File: config.mk
export PLATFORM = ihp-sg13g2
export DESIGN_NAME = fetch_prefetch_unit_flat
export DESIGN_NICKNAME = d
export VERILOG_FILES = /design/src/rtl/fetch_prefetch_unit_pkg.sv /design/src/rtl/fetch_prefetch_unit_if.sv /design/src/rtl/fetch_prefetch_unit_queue.sv /design/src/rtl/fetch_prefetch_unit.sv /design/src/flat_wrapper.sv
export SDC_FILE = /design/constraint.sdc
export NUM_CORES = 1
export LEC_CHECK = 0
export BUFFER_PORTS_ARGS = -buffer_cell sg13g2_buf_2
export CAP_MARGIN = 20
export CORE_UTILIZATION = 35
export CTS_BUF_LIST = sg13g2_buf_8
export DETAILED_ROUTE_END_ITERATION = 8
export HOLD_SLACK_MARGIN = 0.06
export PLACE_DENSITY = 0.65
export SYNTH_ARGS = -nofsm -noshare
export SYNTH_HDL_FRONTEND = slang
export SYNTH_SLANG_ARGS = --single-unit
export TNS_END_PERCENT = 100
File: constraint.sdc
create_clock -name clk -period 1.5 [get_ports clk]
set_input_delay 0.075 -clock clk [delete_from_list [all_inputs] [get_ports clk]]
set_output_delay 0.075 -clock clk [all_outputs]
set_load 0.1 [all_outputs]
File: src/rtl/fetch_prefetch_unit_pkg.sv
`default_nettype none
// ============================================================================
// Module      : fetch_prefetch_unit_pkg
// Description : Shared types and constants for the instruction-fetch front end.
// Revision    : 1.0 - initial release
// ============================================================================
package fetch_prefetch_unit_pkg;

  // One prefetched instruction together with the address it came from.
  typedef struct packed {
    logic [31:0] pc;
    logic [31:0] instr;
  } fetch_entry_t;

  localparam logic [31:0] NOP_INSTR = 32'h0000_0013;
  localparam logic [31:0] PC_STEP   = 32'd4;

  // Redirect targets are forced onto a word boundary; the low bits are dropped.
  function automatic logic [31:0] align_pc(input logic [31:0] pc);
    return pc & 32'hFFFF_FFFC;
  endfunction

endpackage
`default_nettype wire

File: src/rtl/fetch_prefetch_unit_if.sv
`default_nettype none
// ============================================================================
// Module      : fetch_prefetch_unit_if
// Description : Bus bundle between the fetch unit, instr_mem, EX redirect and
//               the IF/ID register.
// Revision    : 1.0 - initial release
// ============================================================================
interface fetch_prefetch_unit_if #(
  parameter int DEPTH = 4
);
  localparam int CNT_W = $clog2(DEPTH + 1);

  logic [31:0]      pc_out;
  logic [31:0]      instr_in;
  logic             redirect_valid;
  logic [31:0]      redirect_pc;
  logic             out_ready;
  logic             out_valid;
  logic [31:0]      out_pc;
  logic [31:0]      out_instr;
  logic [CNT_W-1:0] occupancy;

  // Fetch unit side.
  modport master (
    output pc_out, out_valid, out_pc, out_instr, occupancy,
    input  instr_in, redirect_valid, redirect_pc, out_ready
  );

  // Environment side (memory, EX stage, decode).
  modport slave (
    input  pc_out, out_valid, out_pc, out_instr, occupancy,
    output instr_in, redirect_valid, redirect_pc, out_ready
  );

endinterface
`default_nettype wire

File: src/rtl/fetch_prefetch_unit_queue.sv
`default_nettype none
// ============================================================================
// Module      : fetch_queue
// Description : Synchronous FIFO of fetch entries with flush; push and pop in
//               the same cycle on a full queue both take effect.
// Revision    : 1.0 - initial release
// ============================================================================
module fetch_queue
  import fetch_prefetch_unit_pkg::*;
#(
  parameter int DEPTH = 4
) (
  input  logic                         clk,
  input  logic                         reset,
  input  logic                         push,
  input  logic                         pop,
  input  logic                         flush,
  input  fetch_entry_t                 wr_data,
  output fetch_entry_t                 rd_data,
  output logic [$clog2(DEPTH+1)-1:0]   count,
  output logic                         empty,
  output logic                         full
);
  localparam int PTR_W = $clog2(DEPTH);
  localparam int CNT_W = $clog2(DEPTH + 1);

  generate
    if (DEPTH < 2 || (DEPTH & (DEPTH - 1)) != 0) begin : g_depth_check
      $error("fetch_queue: DEPTH must be a power of 2 and at least 2");
    end
  endgenerate

  fetch_entry_t     mem_q [DEPTH];
  logic [PTR_W-1:0] rd_ptr_q, rd_ptr_d;
  logic [PTR_W-1:0] wr_ptr_q, wr_ptr_d;
  logic [CNT_W-1:0] count_q, count_d;
  logic             do_push, do_pop;

  // Qualify requests against occupancy and compute next pointers/count.
  always_comb begin
    do_pop   = pop & (count_q != '0);
    do_push  = push & ((count_q != CNT_W'(DEPTH)) | do_pop);
    rd_ptr_d = rd_ptr_q;
    wr_ptr_d = wr_ptr_q;
    count_d  = count_q;
    if (flush) begin
      rd_ptr_d = '0;
      wr_ptr_d = '0;
      count_d  = '0;
    end else begin
      if (do_pop)  rd_ptr_d = rd_ptr_q + PTR_W'(1);
      if (do_push) wr_ptr_d = wr_ptr_q + PTR_W'(1);
      if (do_push && !do_pop)      count_d = count_q + CNT_W'(1);
      else if (do_pop && !do_push) count_d = count_q - CNT_W'(1);
    end
  end

  // Pointer and count state.
  always_ff @(posedge clk) begin
    if (reset) begin
      rd_ptr_q <= '0;
      wr_ptr_q <= '0;
      count_q  <= '0;
    end else begin
      rd_ptr_q <= rd_ptr_d;
      wr_ptr_q <= wr_ptr_d;
      count_q  <= count_d;
    end
  end

  // Entry storage; contents are only meaningful below count, so no reset.
  always_ff @(posedge clk) begin
    if (do_push && !flush && !reset) mem_q[wr_ptr_q] <= wr_data;
  end

  assign rd_data = mem_q[rd_ptr_q];
  assign count   = count_q;
  assign empty   = (count_q == '0);
  assign full    = (count_q == CNT_W'(DEPTH));

endmodule
`default_nettype wire

File: src/rtl/fetch_prefetch_unit.sv
`default_nettype none
// ============================================================================
// Module      : fetch_prefetch_unit
// Description : Instruction-fetch front end: drives the fetch address, queues
//               returned instructions and hands them to decode; EX redirects
//               flush the queue and restart fetch.
// Revision    : 1.0 - initial release
// ============================================================================
module fetch_prefetch_unit
  import fetch_prefetch_unit_pkg::*;
#(
  parameter logic [31:0] RESET_PC = 32'h0000_0000,
  parameter int          DEPTH    = 4
) (
  input  logic                   clk,
  input  logic                   reset,
  fetch_prefetch_unit_if.master  bus
);
  localparam int CNT_W = $clog2(DEPTH + 1);

  logic [31:0]      fetch_pc_q, fetch_pc_d;
  logic             push, pop, valid;
  logic             q_empty, q_full;
  logic [CNT_W-1:0] q_count;
  fetch_entry_t     wr_entry, head;

  fetch_queue #(
    .DEPTH (DEPTH)
  ) u_queue (
    .clk     (clk),
    .reset   (reset),
    .push    (push),
    .pop     (pop),
    .flush   (bus.redirect_valid),
    .wr_data (wr_entry),
    .rd_data (head),
    .count   (q_count),
    .empty   (q_empty),
    .full    (q_full)
  );

  // Redirect outranks everything: it hides the head and blocks the fetch.
  always_comb begin
    valid          = ~bus.redirect_valid & ~q_empty;
    pop            = valid & bus.out_ready;
    push           = ~bus.redirect_valid & (~q_full | pop);
    wr_entry.pc    = fetch_pc_q;
    wr_entry.instr = bus.instr_in;
    fetch_pc_d     = fetch_pc_q;
    if (bus.redirect_valid) fetch_pc_d = align_pc(bus.redirect_pc);
    else if (push)          fetch_pc_d = fetch_pc_q + PC_STEP;
  end

  // Fetch address register; reset also discards a concurrent redirect.
  always_ff @(posedge clk) begin
    if (reset) fetch_pc_q <= RESET_PC;
    else       fetch_pc_q <= fetch_pc_d;
  end

  assign bus.pc_out    = fetch_pc_q;
  assign bus.out_valid = valid;
  assign bus.out_pc    = valid ? head.pc    : 32'h0;
  assign bus.out_instr = valid ? head.instr : 32'h0;
  assign bus.occupancy = q_count;

endmodule
`default_nettype wire

File: src/flat_wrapper.sv
// flat-port wrapper written by rule: the top's interface ports become plain ports
module fetch_prefetch_unit_flat import fetch_prefetch_unit_pkg::*;
#(
  parameter logic [31:0] RESET_PC = 32'h0000_0000,
  parameter int          DEPTH    = 4
)
  (clk, reset, bus_pc_out, bus_out_valid, bus_out_pc, bus_out_instr, bus_occupancy, bus_instr_in, bus_redirect_valid, bus_redirect_pc, bus_out_ready);
  fetch_prefetch_unit_if #(.DEPTH(DEPTH)) bus_i ();
  input  logic clk;
  input  logic reset;
  output wire logic [$bits(bus_i.pc_out)-1:0] bus_pc_out;
  output wire logic [$bits(bus_i.out_valid)-1:0] bus_out_valid;
  output wire logic [$bits(bus_i.out_pc)-1:0] bus_out_pc;
  output wire logic [$bits(bus_i.out_instr)-1:0] bus_out_instr;
  output wire logic [$bits(bus_i.occupancy)-1:0] bus_occupancy;
  input wire logic [$bits(bus_i.instr_in)-1:0] bus_instr_in;
  input wire logic [$bits(bus_i.redirect_valid)-1:0] bus_redirect_valid;
  input wire logic [$bits(bus_i.redirect_pc)-1:0] bus_redirect_pc;
  input wire logic [$bits(bus_i.out_ready)-1:0] bus_out_ready;
  assign bus_pc_out = bus_i.pc_out;
  assign bus_out_valid = bus_i.out_valid;
  assign bus_out_pc = bus_i.out_pc;
  assign bus_out_instr = bus_i.out_instr;
  assign bus_occupancy = bus_i.occupancy;
  assign bus_i.instr_in = bus_instr_in;
  assign bus_i.redirect_valid = bus_redirect_valid;
  assign bus_i.redirect_pc = bus_redirect_pc;
  assign bus_i.out_ready = bus_out_ready;
  fetch_prefetch_unit #(.RESET_PC(RESET_PC), .DEPTH(DEPTH)) u_core (.clk(clk), .reset(reset), .bus(bus_i));
endmodule
==> results.toml, run 1 <==
[die]
taps = 0
dieHeight_microns = 302
io_pins = 168
initial_core_util_pct = 35.3
die-width_microns = 302
die_area_sq_mm = 0.0909
rows = 70
core_sq_mm = 0.0704

[setup_path]
cp-end-kind = "flop"
crit_fanout = 8
r2r_start = "u_core.bus.pc_out[9]$_SDFFE_PP0P_"
rrSetupSlack_ns = 0.1
criticalPathCategory = "primary input to flop"
critical_path_required_ns = 1.66
worstRegToRegCells = 6
arrival_ns = 1.57
critPathLaunchType = "primary input"
r2r-end = "u_core.bus.pc_out[29]$_SDFFE_PP0P_"

[layout]
fin_area_sq_mm = 0.0330
final_util_pct = 46.9
num_antenna_cells = 0
nets = 1619
drive_gt1_share_pct = 21.2
area_growth_pct = 32.7
post_layout_nonfiller_instances = 1555

[power]
clockPowerShare_pct = 23.2
swShare_pct = 17.8
vdd_ir_drop_max_v = 0.00653
p_switching_mw = 3.36
p_int_mw = 15.5
seq_power_share_pct = 64.7
p_leak_nw = 2630
power_density_mw_per_mm2 = 571
p_total_mw = 18.8
power_frac_comb_pct = 12.2

[sta]
slew_headroom_pct = 87.4
setup-tns-final_ns = 0
rsz0062_at_grt = "no"
tightest_slew_ns = 0.315
drv_fanout = 0
worst_hold_slack_ns = 0.108
min_period_ns = 1.40
slew_viol_final = 0
clock_skew_ns = 0.00733
timing.final.crit_share_pct = 93.6
finalHoldViolations = 0
setup_ws_ns = 0.0962
finalSetupViolations = 0
fmax_ghz = 0.712

[min_path]
hp-start = "bus_redirect_valid"
min_path_cells = 3
hold_path.class = "primary input to flop"
hold_end = "u_core.bus.pc_out[10]$_SDFFE_PP0P_"

[grt]
grt_pass1_wl_microns = 71000
grt_overflow = 0
antenna_found_initial = 0
grt_pass1_vias = 9624
grt_use_total_pct = 6.69
grt_max_degree = 9

[job]
cap_violations = 0

[clock_network]
cts_max_level = 3
cts_tree = "done"
clock_sinks = 287
clk_pin_slew_ns = 0.03
cts_buffer_depth = 3
insertion_delay_ns = 0.29
numCtsBuffers = 46
clockRootBuffer = "buf_8"

[place]
gp_congestion = 0.523
postPlaceCellArea_sq_mm = 0.0306
detailed_place_hpwl_microns = 35600
pre_cts_slack_ns = -0.000821
numPortBuffers = 161
place_inst = 1438

[synthesis]
synthCells = 967
yosysSeqAreaShare_pct = 56.5
ys_types = 34
yosysWarnings = 1
postSynthAreaPerCell_sq_um = 25.7
syn_area_sq_mm = 0.0249
ys_ff_latch = 287
synthFlopType = "dfrbpq_1"

[route]
via_per_inst = 5.50
drt_iter0_drc = 342
wl_microns = 46900
first_pass_iters = 4
wl_per_cell_microns = 30.2
via_count = 8555
ant_nets = 0
drc = 0

[run_status]
status = "complete, no violations"
-- power by group through the flow --
stage                     sequential, mW  clock, mW  combinational [mW]
after detailed placement            12.3          0                2.17
after global placement              12.3          0                2.15
final                               12.2       4.37                2.29
after floorplan                     12.3          0                1.45
after global routing                12.3       4.74                2.46
after CTS                           12.2       4.45                2.30
-- synthesized netlist by cell type (3+ instances only) --
cell type	n	area [sq um]
mux2_1	248	4500
nor2_1	11	79.8
mux4_1	62	2360
and4_1	6	87.1
inv_1	12	65.3
nand2_1	14	102
buf_8	19	448
and2_1	65	590
a21oi_1	32	290
buf_4	29	421
and3_1	4	50.8
nand2b_1	3	27.2
buf_2	17	154
dfrbpq_1	287	14100
nor2b_1	3	27.2
nand3_1	12	109
nor4_1	10	109
xnor2_1	23	334
xor2_1	9	131
nor4_2	3	65.3
nand4_1	7	76.2
o21ai_1	29	263
nor3_1	10	90.7
buf_1	38	276
-- final cells by class --
type / instances / area (sq um)
clock buffer: 49 / 1160
clock inverter: 3 / 30.8
fill: 3812 / 37400
inverter: 13 / 72.6
multi-input combinational: 562 / 9470
sequential: 287 / 14100
tie: 291 / 2110
timing repair buffer: 350 / 6060
-- cell usage in the layout, fill, tap and decap left out, types with 3 or more instances in the layout --
| cell type | synthesis | final |
|---|---|---|
| a21oi_1 | 32 | 31 |
| and2_1 | 65 | 45 |
| and2_2 | 0 | 20 |
| and3_1 | 4 | 4 |
| and4_1 | 6 | 6 |
| buf_1 | 38 | 62 |
| buf_16 | 0 | 61 |
| buf_2 | 17 | 128 |
| buf_4 | 29 | 21 |
| buf_8 | 19 | 63 |
| dfrbpq_1 | 287 | 266 |
| dfrbpq_2 | 0 | 21 |
| dlygate4sd3_1 | 0 | 64 |
| inv_1 | 12 | 13 |
| mux2_1 | 248 | 248 |
| mux4_1 | 62 | 62 |
| nand2_1 | 14 | 14 |
| nand2b_1 | 3 | 3 |
| nand3_1 | 12 | 12 |
| nand4_1 | 7 | 7 |
| nor2_1 | 11 | 10 |
| nor2_2 | 2 | 3 |
| nor2b_1 | 3 | 3 |
| nor3_1 | 10 | 9 |
| nor4_1 | 10 | 10 |
| nor4_2 | 3 | 3 |
| o21ai_1 | 29 | 29 |
| tiehi | 1 | 287 |
| tielo | 1 | 4 |
| xnor2_1 | 23 | 23 |
| xor2_1 | 9 | 9 |
-- per-layer routing --
layer   vias up  wire (microns)  global-route usage [%]
Metal4        0             271                 0.00936
Metal3       61           21800                    11.4
Metal1     4642               -                       -
Metal5        -               0                       0
Metal2     3852           24900                    15.8
-- how the worst max path moves through the flow --
| stage | start | endpoint | slack [ns] | cells after the start |
|---|---|---|---|---|
| after global placement | u_core.u_queue.count[1]$_SDFFE_PP0P_ | bus_out_pc[30] | -0.01 | 6 |
| after floorplan | u_core.bus.pc_out[10]$_SDFFE_PP0P_ | u_core.bus.pc_out[25]$_SDFFE_PP0P_ | 0.0006 | 7 |
| after global routing | flop | bus_out_instr[2] | 0.0009 | 4 |
| after CTS | u_core.u_queue.count[1]$_SDFFE_PP0P_ | bus_out_pc[30] | -0.01 | 6 |
| final | reset | u_core.u_queue.mem_q[3][10]$_DFFE_PP_ | 0.1 | 10 |
| after detailed placement | u_core.u_queue.count[1]$_SDFFE_PP0P_ | bus_out_pc[30] | -0.0008 | 6 |
-- cell families after synthesis --
logic type | share of synthesized area [%]
other | 0.0584
multiplexers | 27.6
flip-flops | 56.5
AND/OR/NAND/NOR | 6.15
XOR/XNOR | 1.87
buffers and inverters | 5.52
AO/OA/AOI/OAI | 2.27
-- registers in the layout, indices dropped and copies added (netlist names), named ones only --
name and cells:
u_core.u_queue.mem_q 248, u_core.bus.pc_out 30, u_core.u_queue.count 3, u_core.u_queue.rd_ptr_q 2
u_core.u_queue.wr_ptr_q 2
-- worst max-delay path, cell delays in order --
cell           delay (ns)
dlygate4sd3_1        0.37
buf_2                0.12
inv_2                0.07
nand2_1              0.11
buf_1                0.12
nor2_2               0.08
nand3_1              0.13
buf_4                0.16
buf_2                0.17
mux2_1               0.16
-- timing repair --
item | in CTS | in global routing
hold buffers | 64 | 0
setup buffers | 0 | 1
gates resized for setup | 10 | 25
pin swaps | 1 | 1
endpoints found under the hold margin | 159 | 0
endpoints found under the setup margin | 62 | 103
(Power assumes the default switching activity.)
==> inputs of run 2 (changes only) <==
--- a/config.mk
+++ b/config.mk
@@ -14,5 +14,6 @@
 export PLACE_DENSITY = 0.65
 export SYNTH_ARGS = -nofsm -noshare
 export SYNTH_HDL_FRONTEND = slang
+export SYNTH_HIERARCHICAL = 1
 export SYNTH_SLANG_ARGS = --single-unit
 export TNS_END_PERCENT = 100
==> run 2 against run 1 <==
Against the previous run: die area grew 2.4%; clock power about the same; via count up 4.6%; worst hold slack improved by 0.022 ns; critical path depth decreased by 1; global-route usage barely moved; clock skew rose by 0.0076 ns; power decreased by 4.1%; synthesized cell count increased by 0.52%.
==> results.toml, run 2 <==
[run_status]
status = "complete, no violations"

[clock_network]
cts_tree = "done"
insertion_delay_ns = 0.30
clock_sinks = 295
cts_max_level = 3
cts_buffer_depth = 3
numCtsBuffers = 46
clockRootBuffer = "buf_8"
clk_pin_slew_ns = 0.03

[die]
dieHeight_microns = 305
rows = 71
die_area_sq_mm = 0.0931
initial_core_util_pct = 35.3
core_sq_mm = 0.0724
taps = 0
io_pins = 168
die-width_microns = 305

[power]
p_int_mw = 15.0
p_leak_nw = 2670
swShare_pct = 16.9
power_frac_comb_pct = 9.8
seq_power_share_pct = 66.0
clockPowerShare_pct = 24.2
p_total_mw = 18.1
vdd_ir_drop_max_v = 0.00653
power_density_mw_per_mm2 = 522
p_switching_mw = 3.05

[synthesis]
synth_top_area_cell = "dfrbpq_1"
synthFlopType = "dfrbpq_1"
syn_area_sq_mm = 0.0255
ys_types = 36
synth_most_common_cell = "dfrbpq_1"
ys_ff_latch = 295
synth_top_area_share_pct = 56.6
synth_area_leaders = "dfrbpq_1, mux2_1, mux4_1"
synthCells = 972
synth_common_cells = "dfrbpq_1, mux2_1, and2_1"
postSynthAreaPerCell_sq_um = 26.3
yosysSeqAreaShare_pct = 56.6
yosysWarnings = 5

[setup_path]
critPathLaunchType = "flop"
worstRegToRegCells = 9
criticalPathCategory = "flop to flop"
arrival_ns = 1.62
cp-end-kind = "flop"
crit_fanout = 7
startpoint = "u_core/u_queue/count[0]$_SDFFE_PP0P_"
rrSetupSlack_ns = 0.05
r2r-end = "u_core/u_queue/mem_q[3][51]$_DFFE_PP_"
r2r_start = "u_core/u_queue/count[0]$_SDFFE_PP0P_"
critical_path_required_ns = 1.67

[route]
first_pass_iters = 4
via_per_inst = 5.45
drt_iter0_drc = 327
wl_microns = 48200
via_count = 8950
drc = 0
ant_nets = 0
wl_per_cell_microns = 29.3

[layout]
drive_gt1_share_pct = 20.2
area_growth_pct = 35.7
layout_common_cells = "tiehi, dfrbpq_1, mux2_1"
fill_cells = 3925
num_antenna_cells = 0
largest_register_ffs = 256
largest_register = "u_core/u_queue/mem_q"
layout_commonest_cell = "tiehi"
post_layout_nonfiller_instances = 1641
nets = 1707

[sta]
timing.final.crit_share_pct = 96.7
tightest_slew_ns = 0.267
finalHoldViolations = 0
slew_viol_final = 0
drv_fanout = 0
fmax_ghz = 0.689
rsz0062_at_grt = "yes"
slew_headroom_pct = 89.3
finalSetupViolations = 0
clock_skew_ns = 0.0149
min_period_ns = 1.45

[grt]
grt_pass1_wl_microns = 73400
grt_pass1_vias = 9825
grt_overflow = 0
antenna_found_initial = 0
grt_use_total_pct = 6.72
grt_max_degree = 9

[place]
detailed_place_hpwl_microns = 36900
numPortBuffers = 163
gp_congestion = 0.493
place_inst = 1511

[job]
cap_violations = 0

[min_path]
min_path_cells = 3
hp-start = "bus_redirect_pc[14]"
hold_end = "u_core/bus.pc_out[14]$_SDFFE_PP0P_"
hold_path.class = "primary input to flop"
-- run 2: per-layer routing --
metal,global-route usage (%),routed length [microns],vias to the layer above
Metal1,-,-,4870
Metal2,16.9,27000,4000
Metal3,10.6,20600,80
Metal4,0,516,0
Metal5,0,0,-
-- run 2: how the worst max path moves through the flow --
stage | depth (start not counted) | end | slack, ns
final | 9 | u_core/u_queue/mem_q[3][51]$_DFFE_PP_ | 0.05
after global routing | 9 | u_core/u_queue/mem_q[3][51]$_DFFE_PP_ | -0.06
after CTS | 7 | bus_out_instr[5] | 0.003
after detailed placement | 9 | u_core/u_queue/mem_q[1][9]$_DFFE_PP_ | 0.01
after global placement | 9 | u_core/u_queue/mem_q[3][23]$_DFFE_PP_ | 0.05
after floorplan | 12 | u_core/u_queue/mem_q[3][56]$_DFFE_PP_ | -0.13
-- run 2: cell type report --
class / count / area (sq um) / share of cell area [%]
tie: 305 / 2210 / 6.39
multi-input combinational: 589 / 9830 / 28.4
sequential: 295 / 14500 / 41.8
inverter: 12 / 65.3 / 0.189
clock inverter: 1 / 5.44 / 0.0157
timing repair buffer: 390 / 6910 / 19.9
clock buffer: 49 / 1160 / 3.34
-- run 2: metrics by stage --
stage          TNS (ns)  util [%]  cell area (sq um)  hold slack [ns]  worst slack, ns
2_1_floorplan    -22.33         -              28100            0.128           -0.127
3_3_place_gp          0      44.1              32000            0.225           0.0488
3_5_place_dp          0      44.1              32000            0.227           0.0138
4_1_cts               0      47.3              34200           0.0883          0.00350
5_1_grt           -2.25      47.9              34600           0.0903          -0.0586
6_report              0      47.9              34600            0.131           0.0489
-- run 2: critical path, cell delays in order, from the launching register on --
cell      delay (ns)
dfrbpq_2        0.20
nor3_2          0.06
nor2_2          0.12
and2_1          0.14
nor2b_2         0.05
a21oi_2         0.11
and3_2          0.26
buf_8           0.12
buf_1           0.10
mux2_1          0.16
-- run 2: kinds of logic after synthesis --
kind of cell              Yosys count  synth area share, %
AOI/OAI and AO/OA                  70                 2.58
xor gates and xnor gates           32                 1.82
buffers and inverters              85                 5.06
DFF                               295                 56.6
muxes                             320                 27.7
other                               3               0.0853
and+or+nand+nor                   167                 6.10
-- run 2: power groups by stage --
stage	Sequential, mW	Combinational [mW]	Clock, mW
2_1_floorplan	12.1	1.02	0
3_3_place_gp	12.0	1.63	0
3_5_place_dp	12.0	1.66	0
4_1_cts	11.9	1.78	4.47
5_1_grt	12.0	1.91	4.76
6_report	11.9	1.77	4.37
-- run 2: what timing repair did --
item / in CTS / in global routing
setup endpoints to repair: 48 / 204
pin swaps: 0 / 7
hold endpoints to repair: 158 / 0
setup buffers: 0 / 18
hold buffers: 62 / 0
gates resized for setup: 22 / 45
==> inputs of run 3 (changes only) <==
--- a/config.mk
+++ b/config.mk
@@ -5,13 +5,17 @@
 export SDC_FILE = /design/constraint.sdc
 export NUM_CORES = 1
 export LEC_CHECK = 0
+export ABC_AREA = 1
 export BUFFER_PORTS_ARGS = -buffer_cell sg13g2_buf_2
 export CAP_MARGIN = 20
+export CELL_PAD_IN_SITES_DETAIL_PLACEMENT = 1
+export CELL_PAD_IN_SITES_GLOBAL_PLACEMENT = 1
 export CORE_UTILIZATION = 35
 export CTS_BUF_LIST = sg13g2_buf_8
 export DETAILED_ROUTE_END_ITERATION = 8
 export HOLD_SLACK_MARGIN = 0.06
-export PLACE_DENSITY = 0.65
+export PLACE_DENSITY = 0.75
+export SLEW_MARGIN = 20
 export SYNTH_ARGS = -nofsm -noshare
 export SYNTH_HDL_FRONTEND = slang
 export SYNTH_HIERARCHICAL = 1
==> run 3 against run 2 <==
Against the previous run: the flow now finishes with violations (setup timing); sequential cell count stayed put; sequential share of layout area is 5.4 points lower; critical path depth is 8 higher; clock power is 3% higher; clock skew is 0.00054 ns lower; area after synthesis is 1.6% higher; core utilization is 6.8 points higher; cell count is 34% higher; combinational power is 92% higher; setup slack worse by 0.73 ns; critical path type unchanged.
==> results.toml, run 3 <==
[route]
wl_metal4_microns = 1450
wl_per_cell_microns = 30.2
wl_microns = 66700
wl_metal3_microns = 27700
drt-metal2-wl_microns = 37500
via_count = 12400
via_per_inst = 5.64
drc = 0
drt_iter0_drc = 477
ant_nets = 0
first_pass_iters = 4

[sta]
rsz0062_at_grt = "yes"
tightest_slew_ns = 0.257
setup_ws_ns = -0.677
finalSetupViolations = 257
fmax_ghz = 0.459
slew_headroom_pct = 89.8
finalHoldViolations = 0
slew_viol_final = 0
clock_skew_ns = 0.0144
timing.final.crit_share_pct = 145
drv_fanout = 0
min_period_ns = 2.18

[power]
p_leak_nw = 2260
p_switching_mw = 4.21
p_int_mw = 16.3
clockPowerShare_pct = 21.9
power_density_mw_per_mm2 = 516
vdd_ir_drop_max_v = 0.0160
p_total_mw = 20.6
swShare_pct = 20.5
seq_power_share_pct = 61.6
power_frac_comb_pct = 16.5

[clock_network]
clockRootBuffer = "buf_8"
insertion_delay_ns = 0.30
cts_buffer_depth = 3
cts_tree = "done"
cts_max_level = 3
numCtsBuffers = 47
clk_pin_slew_ns = 0.04
clock_sinks = 295

[grt]
grt_use_total_pct = 8.31
antenna_found_initial = 0
grt_pass1_wl_microns = 94300
grt_pass1_vias = 13300
grt_overflow = 0
grt_max_degree = 9

[die]
taps = 0
die-width_microns = 307
die_area_sq_mm = 0.0944
dieHeight_microns = 307
io_pins = 168
rows = 71
core_sq_mm = 0.0729
initial_core_util_pct = 35.6

[synthesis]
ys_types = 32
postSynthAreaPerCell_sq_um = 18.4
yosysSeqAreaShare_pct = 55.7
synth_area_leaders = "dfrbpq_1, mux2_1, nand2_1"
ys_ff_latch = 295
yosysWarnings = 5
synthCells = 1407
synth_top_area_share_pct = 55.7
synth_top_area_cell = "dfrbpq_1"
syn_area_sq_mm = 0.0259
synth_most_common_cell = "dfrbpq_1"
synthFlopType = "dfrbpq_1"
synth_common_cells = "dfrbpq_1, nand2_1, mux2_1"

[min_path]
hold_path.class = "primary input to flop"

[setup_path]
critical_path_required_ns = 1.66
crit_fanout = 3
criticalPathCategory = "flop to flop"
critPathLaunchType = "flop"
rrSetupSlack_ns = -0.68
arrival_ns = 2.34
cp-end-kind = "flop"

[place]
numPortBuffers = 163
gp_congestion = 0.525
place_inst = 2004
detailed_place_hpwl_microns = 44600

[layout]
layout_commonest_cell = "tiehi"
largest_register_ffs = 256
nets = 2272
largest_register = "u_core/u_queue/mem_q"
post_layout_nonfiller_instances = 2207
multi_input_area_sq_mm = 0.0104
drive_gt1_share_pct = 28.1
num_antenna_cells = 0
area_growth_pct = 53.6
layout_common_cells = "tiehi, dfrbpq_1, mux2_1"
fill_cells = 4533
ff_latch_area_sq_mm = 0.0145

[run_status]
status = "finished, violations left"
violations = "setup timing"

[job]
cap_violations = 0
==> run 3: worst paths after layout <==
path	depth (start not counted)	end	from
max reg2reg	17	u_core/bus.pc_out[28]$_SDFFE_PP0P_	u_core/bus.pc_out[3]$_SDFFE_PP0P_
min reg2reg	2	u_core/u_queue/mem_q[1][32]$_DFFE_PP_	u_core/u_queue/mem_q[1][32]$_DFFE_PP_
max	17	u_core/bus.pc_out[28]$_SDFFE_PP0P_	u_core/bus.pc_out[3]$_SDFFE_PP0P_
min	4	u_core/u_queue/count[0]$_SDFFE_PP0P_	bus_redirect_valid
==> run 3: critical path: stages, from the launching register on <==
cell and delay, ns:
dfrbpq_2 0.19, nand2_2 0.06, nor2_2 0.07, nand4_1 0.16, nor3_2 0.11, nand4_1 0.16, nor3_2 0.11, nand4_1 0.16
nor3_2 0.15, nand4_1 0.21, nor3_2 0.16, nand2_2 0.13, inv_4 0.05, buf_1 0.08, nand2_2 0.06, nand2b_2 0.04
nand3_1 0.07, a21oi_1 0.07
==> run 3: repair_timing <==
item,CTS,global route
setup endpoints to repair,301,346
setup buffers,64,63
resized for setup,113,239
hold endpoints to repair,160,0
hold buffers,63,0
pin swaps,20,50
==> run 3: per-layer routing <==
metal / share of wire (%) / GRT usage, % / up-vias
Metal3: 42 / 13.3 / 229
Metal1: - / - / 6340
Metal4: 2.2 / 0.0721 / 2
Metal2: 56 / 20.6 / 5871
Metal5: 0 / 0 / -
==> run 3: power by group through the flow <==
stage	combinational (mW)	sequential, mW	clock, mW
3_3_place_gp	2.92	12.7	0
5_1_grt	3.63	12.7	4.88
2_1_floorplan	1.89	12.8	0
3_5_place_dp	3.00	12.7	0
4_1_cts	3.18	12.6	4.55
6_report	3.39	12.7	4.51
==> run 3: final cells by class <==
class                           count  area share [%]
Inverter                          109            1.68
Sequential cell                   295            36.3
Tie cell                          305            5.56
Multi-Input combinational cell    902            26.2
Clock inverter                      3          0.0774
Clock buffer                       49            2.90
Timing Repair Buffer              544            27.3
==> run 3: through the flow <==
| stage | setup slack, ns | instance area [sq um] | hold WS [ns] | util, % | setup TNS [ns] |
|---|---|---|---|---|---|
| finish | -0.677 | 39800 | 0.104 | 54.6 | -19.37 |
| global route | -0.880 | 39800 | 0.0783 | 54.6 | -52.58 |
| CTS | -0.583 | 37300 | 0.0637 | 51.1 | -7.54 |
| detailed placement | -0.647 | 33900 | 0.236 | 46.4 | -15.97 |
| global placement | -0.472 | 33800 | 0.235 | 46.4 | -4.44 |
| floorplan | -0.815 | 29500 | 0.168 | - | -167.87 |
==> run 3: cell families (layout without fill, tap and decap cells) <==
group           count (synthesis)  after routing  share of synthesized area, %
other cells                     3            305                        0.0840
mux                           192            192                          13.4
compound gates                330            330                          12.3
buf+inv                       207            705                          6.54
simple gates                  380            380                          11.9
flops                         295            295                          55.7
